$ cat src/rtl/alu_serial_ctrl_pkg.sv
// Shared opcode and state encodings for the bit-serial ALU sequencer.
package alu_pkg;

    typedef logic [2:0] alu_op_t;

    localparam alu_op_t OP_AND = 3'b000;
    localparam alu_op_t OP_OR  = 3'b001;
    localparam alu_op_t OP_ADD = 3'b010;
    localparam alu_op_t OP_SUB = 3'b110;
    localparam alu_op_t OP_SLT = 3'b111;

    localparam logic [1:0] IDLE = 2'd0;
    localparam logic [1:0] RUN  = 2'd1;
    localparam logic [1:0] DONE = 2'd2;

    // SLT is evaluated as a subtraction; the compare bit is derived afterwards.
    function automatic alu_op_t slice_op(input alu_op_t op);
        return (op[1:0] == 2'b11) ? OP_SUB : op;
    endfunction

endpackage

$ cat src/rtl/alu_serial_ctrl_if.sv
// Request/response handshake bundle between an issuer and the serial ALU.
interface alu_serial_ctrl_if #(
    parameter int WIDTH = 32
);
    logic             in_valid;
    logic             in_ready;
    logic [WIDTH-1:0] in_a;
    logic [WIDTH-1:0] in_b;
    logic [2:0]       in_op;
    logic             out_valid;
    logic             out_ready;
    logic [WIDTH-1:0] out_result;
    logic             out_zero;
    logic             out_carry;
    logic             out_ovf;
    logic             busy;

    modport master (
        output in_valid, in_a, in_b, in_op, out_ready,
        input  in_ready, out_valid, out_result, out_zero, out_carry, out_ovf, busy
    );

    modport slave (
        input  in_valid, in_a, in_b, in_op, out_ready,
        output in_ready, out_valid, out_result, out_zero, out_carry, out_ovf, busy
    );
endinterface

$ cat src/rtl/alu_serial_ctrl_alu_1bit.sv
// One-bit ALU slice: AND/OR/ADD/LESS with optional B inversion; carry chain always computed.
import alu_pkg::*;

module alu_1bit (
    input  logic    a_i,
    input  logic    b_i,
    input  logic    cin_i,
    input  logic    lessi_i,
    input  alu_op_t op_i,
    output logic    r_o,
    output logic    cout_o
);
    logic b_eff;

    assign b_eff  = b_i ^ op_i[2];
    assign cout_o = (a_i & b_eff) | (cin_i & (a_i ^ b_eff));

    always_comb begin
        r_o = 1'b0;
        case (op_i[1:0])
            2'b00:   r_o = a_i & b_eff;
            2'b01:   r_o = a_i | b_eff;
            2'b10:   r_o = a_i ^ b_eff ^ cin_i;
            default: r_o = lessi_i;
        endcase
    end
endmodule

$ cat src/rtl/alu_serial_ctrl.sv
// Bit-serial ALU sequencer: one shared slice walks the operands LSB first, one bit per clock.
import alu_pkg::*;

module alu_serial_ctrl #(
    parameter  int WIDTH = 32,
    localparam int CNT_W = $clog2(WIDTH)
) (
    input logic              clk,
    input logic              reset,
    alu_serial_ctrl_if.slave bus
);
    localparam logic [CNT_W-1:0] LAST_BIT = CNT_W'(WIDTH - 1);

    logic [1:0]       state_q, state_d;
    logic [WIDTH-1:0] a_q, a_d;
    logic [WIDTH-1:0] b_q, b_d;
    logic [WIDTH-1:0] res_q, res_d;
    alu_op_t          op_q, op_d;
    logic             carry_q, carry_d;
    logic [CNT_W-1:0] cnt_q, cnt_d;
    logic             cin_msb_q, cin_msb_d;
    logic             sum_msb_q, sum_msb_d;

    logic             slice_r;
    logic             slice_cout;

    alu_1bit u_slice (
        .a_i     (a_q[0]),
        .b_i     (b_q[0]),
        .cin_i   (carry_q),
        .lessi_i (1'b0),
        .op_i    (slice_op(op_q)),
        .r_o     (slice_r),
        .cout_o  (slice_cout)
    );

    always_ff @(posedge clk) begin
        if (reset) begin
            state_q   <= IDLE;
            a_q       <= '0;
            b_q       <= '0;
            res_q     <= '0;
            op_q      <= '0;
            carry_q   <= 1'b0;
            cnt_q     <= '0;
            cin_msb_q <= 1'b0;
            sum_msb_q <= 1'b0;
        end else begin
            state_q   <= state_d;
            a_q       <= a_d;
            b_q       <= b_d;
            res_q     <= res_d;
            op_q      <= op_d;
            carry_q   <= carry_d;
            cnt_q     <= cnt_d;
            cin_msb_q <= cin_msb_d;
            sum_msb_q <= sum_msb_d;
        end
    end

    always_comb begin
        state_d   = state_q;
        a_d       = a_q;
        b_d       = b_q;
        res_d     = res_q;
        op_d      = op_q;
        carry_d   = carry_q;
        cnt_d     = cnt_q;
        cin_msb_d = cin_msb_q;
        sum_msb_d = sum_msb_q;
        case (state_q)
            IDLE: begin
                if (bus.in_valid) begin
                    a_d     = bus.in_a;
                    b_d     = bus.in_b;
                    op_d    = bus.in_op;
                    carry_d = bus.in_op[2];
                    cnt_d   = '0;
                    res_d   = '0;
                    state_d = RUN;
                end
            end
            RUN: begin
                a_d     = a_q >> 1;
                b_d     = b_q >> 1;
                res_d   = {slice_r, res_q[WIDTH-1:1]};
                carry_d = slice_cout;
                cnt_d   = cnt_q + CNT_W'(1);
                // The MSB step keeps its carry-in and sum for overflow and SLT.
                if (cnt_q == LAST_BIT) begin
                    cin_msb_d = carry_q;
                    sum_msb_d = slice_r;
                    state_d   = DONE;
                end
            end
            DONE: begin
                if (bus.out_ready) begin
                    state_d = IDLE;
                end
            end
            default: state_d = IDLE;
        endcase
    end

    logic             done;
    logic             is_slt;
    logic             less;
    logic [WIDTH-1:0] result_w;

    assign done     = (state_q == DONE);
    assign is_slt   = (op_q[1:0] == 2'b11);
    assign less     = sum_msb_q ^ (cin_msb_q ^ carry_q);
    assign result_w = is_slt ? {{(WIDTH-1){1'b0}}, less} : res_q;

    // Result and flags are masked outside DONE so partial words never leak out.
    assign bus.in_ready   = (state_q == IDLE);
    assign bus.busy       = (state_q != IDLE);
    assign bus.out_valid  = done;
    assign bus.out_result = done ? result_w : '0;
    assign bus.out_zero   = done && (result_w == '0);
    assign bus.out_carry  = done && carry_q;
    assign bus.out_ovf    = done && (op_q[1:0] == 2'b10) && (cin_msb_q ^ carry_q);
endmodule

$ cat src/flat_wrapper.sv
// flat-port wrapper written by rule: the top's interface ports become plain ports
module alu_serial_ctrl_flat 
#(
    parameter  int WIDTH = 32,
    localparam int CNT_W = $clog2(WIDTH)
)
  (clk, reset, bus_in_valid, bus_in_a, bus_in_b, bus_in_op, bus_out_ready, bus_in_ready, bus_out_valid, bus_out_result, bus_out_zero, bus_out_carry, bus_out_ovf, bus_busy);
  alu_serial_ctrl_if #(.WIDTH(WIDTH)) bus_i ();
  input logic clk;
  input logic reset;
  input wire logic [$bits(bus_i.in_valid)-1:0] bus_in_valid;
  input wire logic [$bits(bus_i.in_a)-1:0] bus_in_a;
  input wire logic [$bits(bus_i.in_b)-1:0] bus_in_b;
  input wire logic [$bits(bus_i.in_op)-1:0] bus_in_op;
  input wire logic [$bits(bus_i.out_ready)-1:0] bus_out_ready;
  output wire logic [$bits(bus_i.in_ready)-1:0] bus_in_ready;
  output wire logic [$bits(bus_i.out_valid)-1:0] bus_out_valid;
  output wire logic [$bits(bus_i.out_result)-1:0] bus_out_result;
  output wire logic [$bits(bus_i.out_zero)-1:0] bus_out_zero;
  output wire logic [$bits(bus_i.out_carry)-1:0] bus_out_carry;
  output wire logic [$bits(bus_i.out_ovf)-1:0] bus_out_ovf;
  output wire logic [$bits(bus_i.busy)-1:0] bus_busy;
  assign bus_i.in_valid = bus_in_valid;
  assign bus_i.in_a = bus_in_a;
  assign bus_i.in_b = bus_in_b;
  assign bus_i.in_op = bus_in_op;
  assign bus_i.out_ready = bus_out_ready;
  assign bus_in_ready = bus_i.in_ready;
  assign bus_out_valid = bus_i.out_valid;
  assign bus_out_result = bus_i.out_result;
  assign bus_out_zero = bus_i.out_zero;
  assign bus_out_carry = bus_i.out_carry;
  assign bus_out_ovf = bus_i.out_ovf;
  assign bus_busy = bus_i.busy;
  alu_serial_ctrl #(.WIDTH(WIDTH)) u_core (.clk(clk), .reset(reset), .bus(bus_i));
endmodule
$ cat config.mk
export PLATFORM = asap7
export DESIGN_NAME = alu_serial_ctrl_flat
export DESIGN_NICKNAME = d
export VERILOG_FILES = /design/src/rtl/alu_serial_ctrl_pkg.sv /design/src/rtl/alu_serial_ctrl_if.sv /design/src/rtl/alu_serial_ctrl_alu_1bit.sv /design/src/rtl/alu_serial_ctrl.sv /design/src/flat_wrapper.sv
export SDC_FILE = /design/constraint.sdc
export NUM_CORES = 1
export LEC_CHECK = 0
export BUFFER_PORTS_ARGS = -buffer_cell BUFx4_ASAP7_75t_R
export CORE_MARGIN = 1.5
export CORE_UTILIZATION = 51
export CORNER = BC
export CTS_CLUSTER_SIZE = 16
export DETAILED_ROUTE_END_ITERATION = 8
export PLACE_DENSITY = 0.81
export RECOVER_POWER = 25
export SLEW_MARGIN = 30
export SYNTH_ARGS = -nofsm -noshare
export SYNTH_HDL_FRONTEND = slang
export SYNTH_SLANG_ARGS = --single-unit
$ cat constraint.sdc
# times in ps, capacitances in fF
create_clock -name clk -period 205 [get_ports clk]
set_input_delay 10.25 -clock clk [delete_from_list [all_inputs] [get_ports clk]]
set_output_delay 10.25 -clock clk [all_outputs]
set_load 2 [all_outputs]
Yosys cells after proc, flatten, opt, wreduce, memory -nomap -nowiden:

Index checks and enable logic that the tools add are counted.
Widths: inputs -> output; s select.

* output and inout port bits: 38
* flip-flop bits (word level): 109
* input port bits: 71
* logic and storage cells: 60

* mux-type cells: 18
* equality and inequality tests: 10
* bitwise gates (word level): 9
* reductions and logical operators: 13
* $add $sub $neg: 1

Operator list (number)
* $pmux 32 s2: 3
* $mux 32: 5
* $logic_not 32->1: 1
* $pmux 5 s2: 1
* $eq 2x2->1 const B: 4
* $mux 2: 3
* $pmux 2 s3: 1
* $reduce_and 2->1: 3
* $add 5x1->5 const B: 1
* $eq 5x5->1 const B: 1
* $mux 5: 1
* $xor 1x1->1: 5
* $eq 2x1->1 const B: 2
* $logic_and 1x1->1: 4
* $logic_not 2->1: 2
* $ne 2x2->1 const B: 2
* $reduce_bool 2->1: 2
* $mux 3: 1
* $pmux 1 s3: 1
* $reduce_and 3->1: 1
* $and 1x1->1: 2
* $ne 2x1->1 const B: 1
* $or 1x1->1: 2
* $pmux 1 s2: 1
* $mux 1: 1

Logic depth before layout (Yosys ltp):

Gate-level depths: netlist of run 1.

* depth after elaboration: 7
* depth in mapped cells: 7
* depth with buffers taken out: 6

Hierarchy:

From an unflattened synthesis of run 1, not the netlist that was laid out.

* cells, all modules: 673
* area total of the unflattened synthesis: 82.537 um^2

Modules (own cells, without submodules)
* alu_serial_ctrl: sequential area each 31.784 um^2, instances 1, cells an instance 662, area an instance 81.488 um^2
* alu_1bit: sequential area each 0.000 um^2, instances 1, cells an instance 11, area an instance 1.050 um^2

Worst setup path after synthesis of run 1:

OpenSTA, ideal clock, no wires.

* kind: register to register
* from: register u_core.op_q[1]
* to: register u_core.sum_msb_q
* slack: 20.5 ps
* buffers on the path: 1
* cell stages (with the launch flop): 8
* setup time: 15.2 ps
* required time: 189.8 ps
* period minus slack after synthesis: 184.5 ps
* arrival time: 169.3 ps
* path through: DFFHQNx1 BUFx2 OA21x2 XOR2x2 FAx1 AND2x2 AOI21x1 OA211x2

* word-level cells in the longest chain between the ends: 6
* elaborated cells between the ends (all ways): 11
* classes of those cells: eq/ne: 3; mux: 2; bitwise: 5; reduce/logical: 1

Ends and longest elaborated chain
* from (decl): line alu_serial_ctrl.sv:18 `alu_op_t op_q, op_d;`
* from (signal assigned): line alu_serial_ctrl.sv:53 `op_q <= op_d;`
* $eq 2x2->1: line alu_serial_ctrl_pkg.sv:18 `return (op[1:0] == 2'b11) ? OP_SUB : op;`
* $mux 3 (*): line alu_serial_ctrl_pkg.sv:18
* $xor 1x1->1: line alu_serial_ctrl_alu_1bit.sv:15 `assign b_eff = b_i ^ op_i[2];`
* $xor 1x1->1 (2 in a row): line alu_serial_ctrl_alu_1bit.sv:23 `2'b10: r_o = a_i ^ b_eff ^ cin_i;`
* $pmux 1 s3 (*): line alu_serial_ctrl_alu_1bit.sv:20 `case (op_i[1:0])`
* to (signal assigned): line alu_serial_ctrl.sv:57 `sum_msb_q <= sum_msb_d;`
* to (decl): line alu_serial_ctrl.sv:22 `logic sum_msb_q, sum_msb_d;`

Every way passes the cells marked *; elsewhere a longest branch is shown, timed or not.
A chain may end at the register's enable or synchronous reset.

Worst setup path in the final report of run 1:

* from: register u_core.state_q[1]
* to: register u_core.a_q[15]

* word-level cells in the longest chain between the ends: 3
* elaborated cells between the ends (all ways): 6
* classes of those cells: eq/ne: 2; mux: 1; reduce/logical: 3

Ends and longest elaborated chain
* from (decl): line alu_serial_ctrl.sv:14 `logic [1:0] state_q, state_d;`
* from (signal assigned): line alu_serial_ctrl.sv:49 `state_q <= state_d;`
* $eq 2x1->1 / $logic_not 2->1 (equally long branches): line alu_serial_ctrl.sv:71 `case (state_q)`
* $reduce_bool 2->1 (no line) / $ne 2x2->1 (equally long branches)
* $reduce_and 2->1 (no line)
* to (signal assigned): line alu_serial_ctrl.sv:40 `a_q <= '0;`
* to (signal assigned): line alu_serial_ctrl.sv:50 `a_q <= a_d;`
* to (decl): line alu_serial_ctrl.sv:15 `logic [WIDTH-1:0] a_q, a_d;`

Several ways; a longest one is shown, not always the timed one.

==> results of run 1 <==
-- path summary, 6_finish.rpt --
check | end | slack [ps] | cells past startpoint
hold reg to reg | u_core.b_q[30] | 40 | 1
setup / recovery | u_core.a_q[15] | -32 | 5
setup reg to reg | u_core.a_q[15] | -32 | 5
hold / removal | u_core.b_q[25] | 2 | 5
-- report_power, final --
group          switching (uW)  internal, uW
Sequential               31.4           853
Clock                     272           293
Combinational             172           193
-- final cells by class --
cell class | instances | area (sq um) | area share (%)
Clock buffer | 14 | 2.22 | 2.06
Multi-Input combinational cell | 358 | 45.5 | 42.3
Timing Repair Buffer | 249 | 24.4 | 22.7
Clock inverter | 2 | 0.190 | 0.176
Tap cell | 92 | 2.68 | 2.49
Inverter | 14 | 0.671 | 0.624
Sequential cell | 109 | 31.9 | 29.7
-- placed cells by master (no fill, tap or decap), types with 12 or more instances in the layout --
| cell | n |
|---|---|
| OA211x2 | 69 |
| DFFHQNx1 | 99 |
| OAI21x1 | 66 |
| BUFx4 | 83 |
| INVx1 | 12 |
| AND2x2 | 35 |
| AOI211x1 | 63 |
| OAI22x1 | 31 |
| BUFx6f | 45 |
| BUFx2 | 90 |
| BUFx3 | 37 |
| NOR2x2 | 31 |
-- sequential cells by signal (all words and copies together), names as in the netlist --
| register | flops |
|---|---|
| u_core.a_q | 32 |
| u_core.b_q | 32 |
| u_core.res_q | 32 |
| u_core.cnt_q | 5 |
| u_core.op_q | 3 |
| u_core.state_q | 2 |
| u_core.carry_q | 1 |
| u_core.cin_msb_q | 1 |
| u_core.sum_msb_q | 1 |
-- cells by family after synthesis --
kind of cell	Yosys count	share of synthesized area (%)
XOR/XNOR	4	0.788
AND/OR/NAND/NOR	105	11.7
adder cells (fa/ha/maj)	2	0.412
flip-flops	109	39.0
AO/OA/AOI/OAI	247	40.7
buffers and inverters	75	7.46
-- per-stage QoR --
step	power (uW)	utilization (%)
after floorplan	1170	-
after global placement	1230	59.6
after detailed placement	1230	59.6
after CTS	1820	67.0
after global routing	1860	68.8
final	1810	68.8
-- layer usage --
layer,share of wire (%),up-vias
M1,-,2408
M2,39,3276
M3,48,359
M4,8.6,59
M5,3.8,0
M6,0,0
M7,0,-
-- worst max-delay path: cells and delay by family, from the launching register on --
family	cells	cell delay [ps]
buffers and inverters	2	47
flip-flops	1	51
AO/OA/AOI/OAI	2	65
AND/OR/NAND/NOR	1	10
-- repair_timing --
action,CTS,global route
gates resized for setup,72,52
cloned,2,1
setup buffers,16,7
hold buffers,80,5
pin swaps,4,5
hold endpoints to repair,74,5
setup endpoints to repair,35,35
==> impl_metrics.env, run 1 <==
export IMPL_rsz0062_at_grt="true"
export IMPL_fmax_ghz=4.22
export IMPL_regToRegStartpoint="u_core.state_q[1]"
export IMPL_drt_first_pass_iters=3
export IMPL_yosysTopAreaCell="DFFHQNx1"
export IMPL_wl_m2_microns=687
export IMPL_min_period_over_period_pct=115
export IMPL_slew_violations=0
export IMPL_drtIter0Drc=179
export IMPL_async_flop_share_pct=0
export IMPL_fin_nets=813
export IMPL_setup_tns_final_ps=-1507
export IMPL_cpMaxStageDelayCell="OA211x2"
export IMPL_root_buffer="BUFx4"
export IMPL_layout_min_cycle_time_ps=237
export IMPL_boundaryPins=109
export IMPL_yosysWarnings=1
export IMPL_ir_worst_vdd_mv=5.91
export IMPL_die_height_microns=15.6
export IMPL_routabilityCongestion=0.551
export IMPL_maxCapViolCount=0
export IMPL_dp_slack_ps=19.7
export IMPL_startpoint="u_core.state_q[1]"
export IMPL_hold_path_class="in -> reg"
export IMPL_synth_commonest_cells="109 x DFFHQNx1, 69 x OA211x2, 66 x OAI21x1, 63 x AOI211x1, 41 x BUFx2"
export IMPL_arrival_ps=274
export IMPL_fillers=693
export IMPL_synth_most_common_cell="DFFHQNx1"
export IMPL_wl_mm=1.74
export IMPL_violations="negative setup slack"
export IMPL_p_leak_uw=0.0647
export IMPL_grt_pass1_vias=5891
export IMPL_outcome="finished with violations"
export IMPL_worst_setup_path_start_kind="flop"
export IMPL_core_sq_um=156
export IMPL_path_class="reg -> reg"
export IMPL_clk_latency_ps=51
export IMPL_dieWidth_microns=15.6
export IMPL_cp_max_fo=67
export IMPL_hpwl_mm=1.12
export IMPL_wl_per_cell_microns=2.08
export IMPL_dpl_cell_area_sq_um=93.2
export IMPL_synth_seq_cells=109
export IMPL_grt_usage_pct=8.62
export IMPL_tightest_slew_ps=181
export IMPL_cts_clk_slew_worst_paths_ps=24
export IMPL_area_growth_pct=32.0
export IMPL_synth_flop_cell="DFFHQNx1"
export IMPL_critPathCaptureType="flop"
export IMPL_cts_sinks=109
export IMPL_worst_path_largest_cell_delay_ps=54
export IMPL_clk_path_buf_depth=2
export IMPL_num_rows=46
export IMPL_whs_ps=2.42
export IMPL_cp_data_required_time_ps=242
export IMPL_grt_use_m4_pct=2.41
export IMPL_power_density_mw_per_mm2=16900
export IMPL_slew_headroom_pct=43.3
export IMPL_ant_nets=0
export IMPL_routed_via_density=7.28
export IMPL_setup_viol=87
export IMPL_placed_cells=711
export IMPL_wl_m3_microns=837
export IMPL_n_antenna_cell=0
export IMPL_drive_gt1_share_pct=57.1
export IMPL_grtUsagem2_pct=20.4
export IMPL_synthTopCellsByArea="DFFHQNx1 39%, AOI211x1 14%, OA211x2 9.9%, OAI21x1 9.5%, OAI22x1 5.5%"
export IMPL_crit_top_cell="BUFx3"
export IMPL_tritoncts="built"
export IMPL_ys_seq_area_share_pct=39.0
export IMPL_cp_cell_sequence="BUFx3, NAND2x1, BUFx3, OA211x2, AOI211x1"
export IMPL_syn_inst=542
export IMPL_fin_skew_ps=3.70
export IMPL_syn_mean_instance_area_sq_um=0.150
export IMPL_wl_m4_microns=150
export IMPL_busiest_layer="M2"
export IMPL_vias=6102
export IMPL_finalNonFillerCells=838
export IMPL_grt_pass1_wl_mm=2.84
export IMPL_netlist_area_sq_um=81.5
export IMPL_drc=0
export IMPL_dieArea_sq_um=245
export IMPL_htreeDepth=3
export IMPL_min_from="bus_in_b[25]"
export IMPL_cts_made_buffers=9
export IMPL_synth_cell_type_count=30
export IMPL_syn_nets=614
export IMPL_port_buffers=108
export IMPL_m3_usage_pct=16.2
export IMPL_initial_utilization_pct=52.1
export IMPL_yosysTopAreaCellShare_pct=39.0
export IMPL_final_area_sq_um=108
export IMPL_grt_ovfl_total=0
export IMPL_fin_ws_ps=-31.7
export IMPL_finalHoldViolations=0
export IMPL_grt_max_degree=68
(Power assumes the default switching activity.)
==> inputs of run 2 (changes only) <==
--- a/config.mk
+++ b/config.mk
@@ -6,12 +6,11 @@
 export NUM_CORES = 1
 export LEC_CHECK = 0
 export BUFFER_PORTS_ARGS = -buffer_cell BUFx4_ASAP7_75t_R
-export CORE_MARGIN = 1.5
-export CORE_UTILIZATION = 51
+export CORE_UTILIZATION = 25
 export CORNER = BC
 export CTS_CLUSTER_SIZE = 16
 export DETAILED_ROUTE_END_ITERATION = 8
-export PLACE_DENSITY = 0.81
+export PLACE_DENSITY = 0.5
 export RECOVER_POWER = 25
 export SLEW_MARGIN = 30
 export SYNTH_ARGS = -nofsm -noshare
==> impl_metrics.env, run 2 (synthesized netlist as in run 1, its figures left out) <==
export IMPL_outcome="finished with violations"
export IMPL_violations="negative setup slack"
export IMPL_hpwl_mm=1.24
export IMPL_crit_top_cell="XNOR2x2"
export IMPL_p_clk_share_pct=30.7
export IMPL_finalNonFillerCells=914
export IMPL_crit_buf_inv=1
export IMPL_layout_min_cycle_time_ps=218
export IMPL_dieWidth_microns=20.1
export IMPL_top_regs="u_core.a_q x32, u_core.b_q x32, u_core.res_q x32"
export IMPL_wl_per_cell_microns=2.11
export IMPL_worst_path_largest_cell_delay_ps=46
export IMPL_startpoint="u_core.carry_q"
export IMPL_routed_via_density=6.90
export IMPL_root_buffer="BUFx4"
export IMPL_final_cell_mix="120 x BUFx2, 104 x DFFHQNx1, 86 x BUFx4"
export IMPL_regToRegStartpoint="u_core.state_q[0]"
export IMPL_p_int_uw=1330
export IMPL_die_height_microns=20.1
export IMPL_maxCapViolCount=0
export IMPL_cp_data_required_time_ps=195
export IMPL_drtIter0Drc=136
export IMPL_rsz0062_at_grt="true"
export IMPL_htreeDepth=3
export IMPL_cts_clk_slew_worst_paths_ps=26
export IMPL_finalHoldViolations=0
export IMPL_p_leak_uw=0.0663
export IMPL_path_class="reg -> out"
export IMPL_setup_viol=33
export IMPL_fin_util_pct=34.8
export IMPL_grt_ovfl_total=0
export IMPL_final_area_sq_um=111
export IMPL_dieArea_sq_um=402
export IMPL_arrival_ps=208
export IMPL_n_antenna_cell=0
export IMPL_power_frac_seq_pct=48.1
export IMPL_power_density_mw_per_mm2=16500
export IMPL_cts_sinks=109
export IMPL_fillers=1467
export IMPL_vias=6309
export IMPL_grt_pass1_vias=6091
export IMPL_p_sw_uw=510
export IMPL_num_rows=66
export IMPL_drt_first_pass_iters=2
export IMPL_tritoncts="built"
export IMPL_cp_cell_sequence="XNOR2x2, XNOR2x2, AO21x1, OA211x2, BUFx6f"
export IMPL_dpl_cell_area_sq_um=95.3
export IMPL_p_sw_share_pct=27.8
export IMPL_fin_skew_ps=4.18
export IMPL_min_period_over_period_pct=106
export IMPL_grt_max_degree=45
export IMPL_clk_latency_ps=52
export IMPL_routabilityCongestion=0.528
export IMPL_port_buffers=108
export IMPL_core_sq_um=320
export IMPL_ant_nets=0
export IMPL_placed_cells=759
export IMPL_fin_ws_ps=-12.9
export IMPL_cp_top_family="XOR/XNOR gates"
export IMPL_grt_usage_pct=5.93
export IMPL_drive_gt1_share_pct=58.2
export IMPL_pwr_share_comb_pct=21.2
export IMPL_tightest_slew_ps=111
export IMPL_slew_violations=0
export IMPL_cp_max_fo=2
export IMPL_drc=0
export IMPL_ir_worst_vdd_mv=3.82
export IMPL_min_from="bus_in_a[4]"
export IMPL_initial_utilization_pct=25.4
export IMPL_boundaryPins=109
export IMPL_worst_setup_path_start_kind="flop"
export IMPL_hold_path_class="in -> reg"
export IMPL_grt_pass1_wl_mm=3.13
export IMPL_slew_headroom_pct=65.2
export IMPL_final_common_cell="BUFx2"
export IMPL_clk_path_buf_depth=2
export IMPL_area_growth_pct=36.8
export IMPL_cts_made_buffers=9
export IMPL_fin_nets=849
export IMPL_fmax_ghz=4.59
export IMPL_critPathCaptureType="output pin"
export IMPL_cpMaxStageDelayCell="DFFHQNx1"
export IMPL_wl_mm=1.93
-- run 2: cell count changes in the layout (fill, tap and decap cells not counted), moves of 3 or more --
cell	previous run	this run
BUFx2	90	120
DFFHQNx1	99	104
BUFx4	83	86
DFFHQNx2	10	5
-- run 2: repair_timing --
action / in CTS / in global routing
hold buffers: 106 / 9
cloned: 4 / 0
gates resized for setup: 88 / 23
endpoints found under the setup margin: 36 / 34
pin swaps: 5 / 16
setup buffers: 15 / 7
endpoints found under the hold margin: 69 / 9
-- run 2: through the flow --
step	total power (uW)	TNS, ps	hold slack (ps)	worst slack [ps]
CTS	1850	-335	0.0252	-15.1
finish	1840	-241	0.826	-12.9
detailed placement	1250	0	36.0	22.8
global placement	1240	0	36.1	25.3
floorplan	1170	0	19.9	20.5
global route	1890	-480	-0.0525	-21.2
-- run 2: final timing paths --
path	end	slack, ps	depth (start not counted)
hold reg to reg	u_core.b_q[26]	40	1
setup / recovery	bus_out_zero	-13	5
hold / removal	u_core.a_q[4]	0.8	5
setup reg to reg	u_core.a_q[22]	5	7
-- run 2: metal layers --
layer | routed length [microns] | track usage [%] | vias to the layer above
M2 | 814 | 14.3 | 3509
M4 | 143 | 1.97 | 56
M5 | 63 | 1.63 | 0
M6 | 0 | 0 | 0
M1 | - | - | 2480
M3 | 909 | 11.1 | 264
M7 | 0 | 0 | -
-- run 2: worst min-delay path, delay by kind of cell --
kind            cells  cell delay [ps]
compound gates      3               28
buf+inv             2               28
-- run 2: power groups by stage --
stage               Sequential [uW]  Clock [uW]  Combinational [uW]
floorplan                       910           0                 255
finish                          884         563                 389
global placement                914           0                 330
global route                    887         595                 409
detailed placement              914           0                 332
CTS                             883         574                 390
-- run 2: area by class of cell --
| type | instances | area (sq um) | share of cell area [%] |
|---|---|---|---|
| timing repair buffer | 285 | 27.4 | 24.6 |
| clock buffer | 12 | 1.91 | 1.71 |
| multi-input combinational | 358 | 45.4 | 40.8 |
| clock inverter | 4 | 0.394 | 0.353 |
| sequential | 109 | 31.9 | 28.6 |
| tap | 132 | 3.85 | 3.45 |
| inverter | 14 | 0.642 | 0.576 |
==> inputs of run 3 (changes only) <==
--- a/config.mk
+++ b/config.mk
@@ -6,13 +6,16 @@
 export NUM_CORES = 1
 export LEC_CHECK = 0
 export BUFFER_PORTS_ARGS = -buffer_cell BUFx4_ASAP7_75t_R
+export CELL_PAD_IN_SITES_DETAIL_PLACEMENT = 0
+export CELL_PAD_IN_SITES_GLOBAL_PLACEMENT = 1
 export CORE_UTILIZATION = 25
 export CORNER = BC
 export CTS_CLUSTER_SIZE = 16
 export DETAILED_ROUTE_END_ITERATION = 8
-export PLACE_DENSITY = 0.5
+export PLACE_DENSITY = 0.57
 export RECOVER_POWER = 25
 export SLEW_MARGIN = 30
 export SYNTH_ARGS = -nofsm -noshare
 export SYNTH_HDL_FRONTEND = slang
 export SYNTH_SLANG_ARGS = --single-unit
+export TNS_END_PERCENT = 5
==> impl_metrics.env, run 3 (synthesized netlist as in run 1, its figures left out) <==
export IMPL_area_growth_pct=33.3
export IMPL_grt_ovfl_total=0
export IMPL_cp_max_fo=3
export IMPL_wl_per_cell_microns=2.10
export IMPL_ant_nets=0
export IMPL_dieArea_sq_um=402
export IMPL_grt_pass1_vias=6035
export IMPL_grt_usage_pct=5.78
export IMPL_hpwl_mm=1.26
export IMPL_arrival_ps=211
export IMPL_wl_m4_microns=150
export IMPL_wl_m3_microns=872
export IMPL_dieWidth_microns=20.1
export IMPL_power_density_mw_per_mm2=17200
export IMPL_tightest_slew_ps=137
export IMPL_cts_clk_slew_worst_paths_ps=25
export IMPL_hold_path_class="in -> reg"
export IMPL_grt_max_degree=55
export IMPL_path_class="reg -> out"
export IMPL_ir_worst_vdd_mv=6.55
export IMPL_crit_top_cell="XNOR2x2"
export IMPL_initial_utilization_pct=25.4
export IMPL_fin_ws_ps=-16.4
export IMPL_worst_r2r_setup_slack_ps=-4
export IMPL_n_antenna_cell=0
export IMPL_cts_sinks=109
export IMPL_routed_via_density=6.91
export IMPL_final_common_cell="BUFx2"
export IMPL_finalNonFillerCells=894
export IMPL_drive_gt1_share_pct=54.7
export IMPL_setup_viol=46
export IMPL_wl_m2_microns=795
export IMPL_clk_path_buf_depth=2
export IMPL_core_sq_um=320
export IMPL_root_buffer="BUFx4"
export IMPL_tritoncts="built"
export IMPL_drt_first_pass_iters=3
export IMPL_fmax_ghz=4.52
export IMPL_fillers=1455
export IMPL_worst_setup_path_start_kind="flop"
export IMPL_min_period_over_period_pct=108
export IMPL_boundaryPins=109
export IMPL_drtIter0Drc=172
export IMPL_whs_ps=-1.04
export IMPL_worst_path_largest_cell_delay_ps=49
export IMPL_vias=6179
export IMPL_clk_latency_ps=52
export IMPL_layout_min_cycle_time_ps=221
export IMPL_cp_cell_sequence="XNOR2x2, XNOR2x2, AO21x1, OA211x2, BUFx6f"
export IMPL_fin_nets=830
export IMPL_p_leak_uw=0.0634
export IMPL_grt_pass1_wl_mm=3.05
export IMPL_outcome="finished with violations"
export IMPL_top_regs="u_core.a_q x32, u_core.b_q x32, u_core.res_q x32"
export IMPL_port_buffers=108
export IMPL_num_rows=66
export IMPL_rsz0062_at_grt="true"
export IMPL_critPathCaptureType="output pin"
export IMPL_dp_slack_ps=16.7
export IMPL_drc=0
export IMPL_violations="negative hold slack, negative setup slack"
export IMPL_final_cell_mix="113 x BUFx2, 105 x DFFHQNx1, 92 x BUFx4"
export IMPL_fin_util_pct=33.9
export IMPL_cp_data_required_time_ps=195
export IMPL_fin_skew_ps=4.97
export IMPL_die_height_microns=20.1
export IMPL_slew_violations=0
export IMPL_cts_made_buffers=9
export IMPL_cpMaxStageDelayCell="DFFHQNx1"
export IMPL_htreeDepth=3
export IMPL_wl_mm=1.87
export IMPL_routabilityCongestion=0.527
export IMPL_finalHoldViolations=4
export IMPL_slew_headroom_pct=57.2
export IMPL_placed_cells=760
export IMPL_maxCapViolCount=0
-- run 3: path summary, 6_finish.rpt --
| path | startpoint | end | cells after the start |
|---|---|---|---|
| worst min-delay path | reset | u_core.a_q[20] | 3 |
| worst max-delay path | u_core.carry_q | bus_out_zero | 5 |
| worst min register to register | u_core.b_q[22] | u_core.b_q[22] | 1 |
| worst max register to register | u_core.state_q[0] | u_core.b_q[21] | 5 |
-- run 3: per-layer routing --
metal | track usage [%] | vias up | part of all wire, %
M6 | 0 | 0 | 0
M2 | 13.7 | 3412 | 42
M1 | - | 2441 | -
M4 | 2.28 | 56 | 8.0
M5 | 1.22 | 0 | 2.9
M7 | 0 | - | 0
M3 | 11.0 | 270 | 47
-- run 3: critical path, delay by kind of cell, from the launching register on --
family                    cells  cell delay, ps
DFF                           1              49
xor gates and xnor gates      2              50
AOI/OAI and AO/OA             2              47
buffers and inverters         1              14
-- run 3: what timing repair did --
action | 4_1_cts | 5_1_grt
endpoints found under the setup margin | 38 | 38
cloned | 2 | 1
hold buffers | 100 | 11
pin swaps | 4 | 7
gates resized for setup | 27 | 43
hold endpoints to repair | 69 | 11
setup buffers | 1 | 4
-- run 3: per-stage QoR --
stage          hold slack, ps  instance area, sq um  setup TNS (ps)  power [uW]
3_3_place_gp             37.2                  95.4               0        1240
3_5_place_dp             36.8                  95.4               0        1240
5_1_grt                0.0851                   109            -869        1930
4_1_cts                0.0156                   106            -494        1880
6_report                -1.04                   109            -456        1870
2_1_floorplan            19.9                  81.5               0        1170
-- run 3: final cells by class --
cell class              count  area, sq um  share of cell area [%]
clock buffers              12         2.23                    2.05
clock inverters             3        0.335                   0.309
inverters                  14        0.700                   0.644
multi-input cells         358         44.4                    40.9
flip-flops and latches    109         31.8                    29.3
well taps                 132         3.85                    3.54
repair buffers            266         25.3                    23.3
-- run 3: power by group --
part | leakage, uW | switching (uW) | internal (uW) | total [uW]
clock network | 0.00233 | 295 | 314 | 608
registers | 0.0178 | 31.1 | 853 | 884
logic | 0.0432 | 175 | 204 | 379
total | 0.0634 | 501 | 1370 | 1870
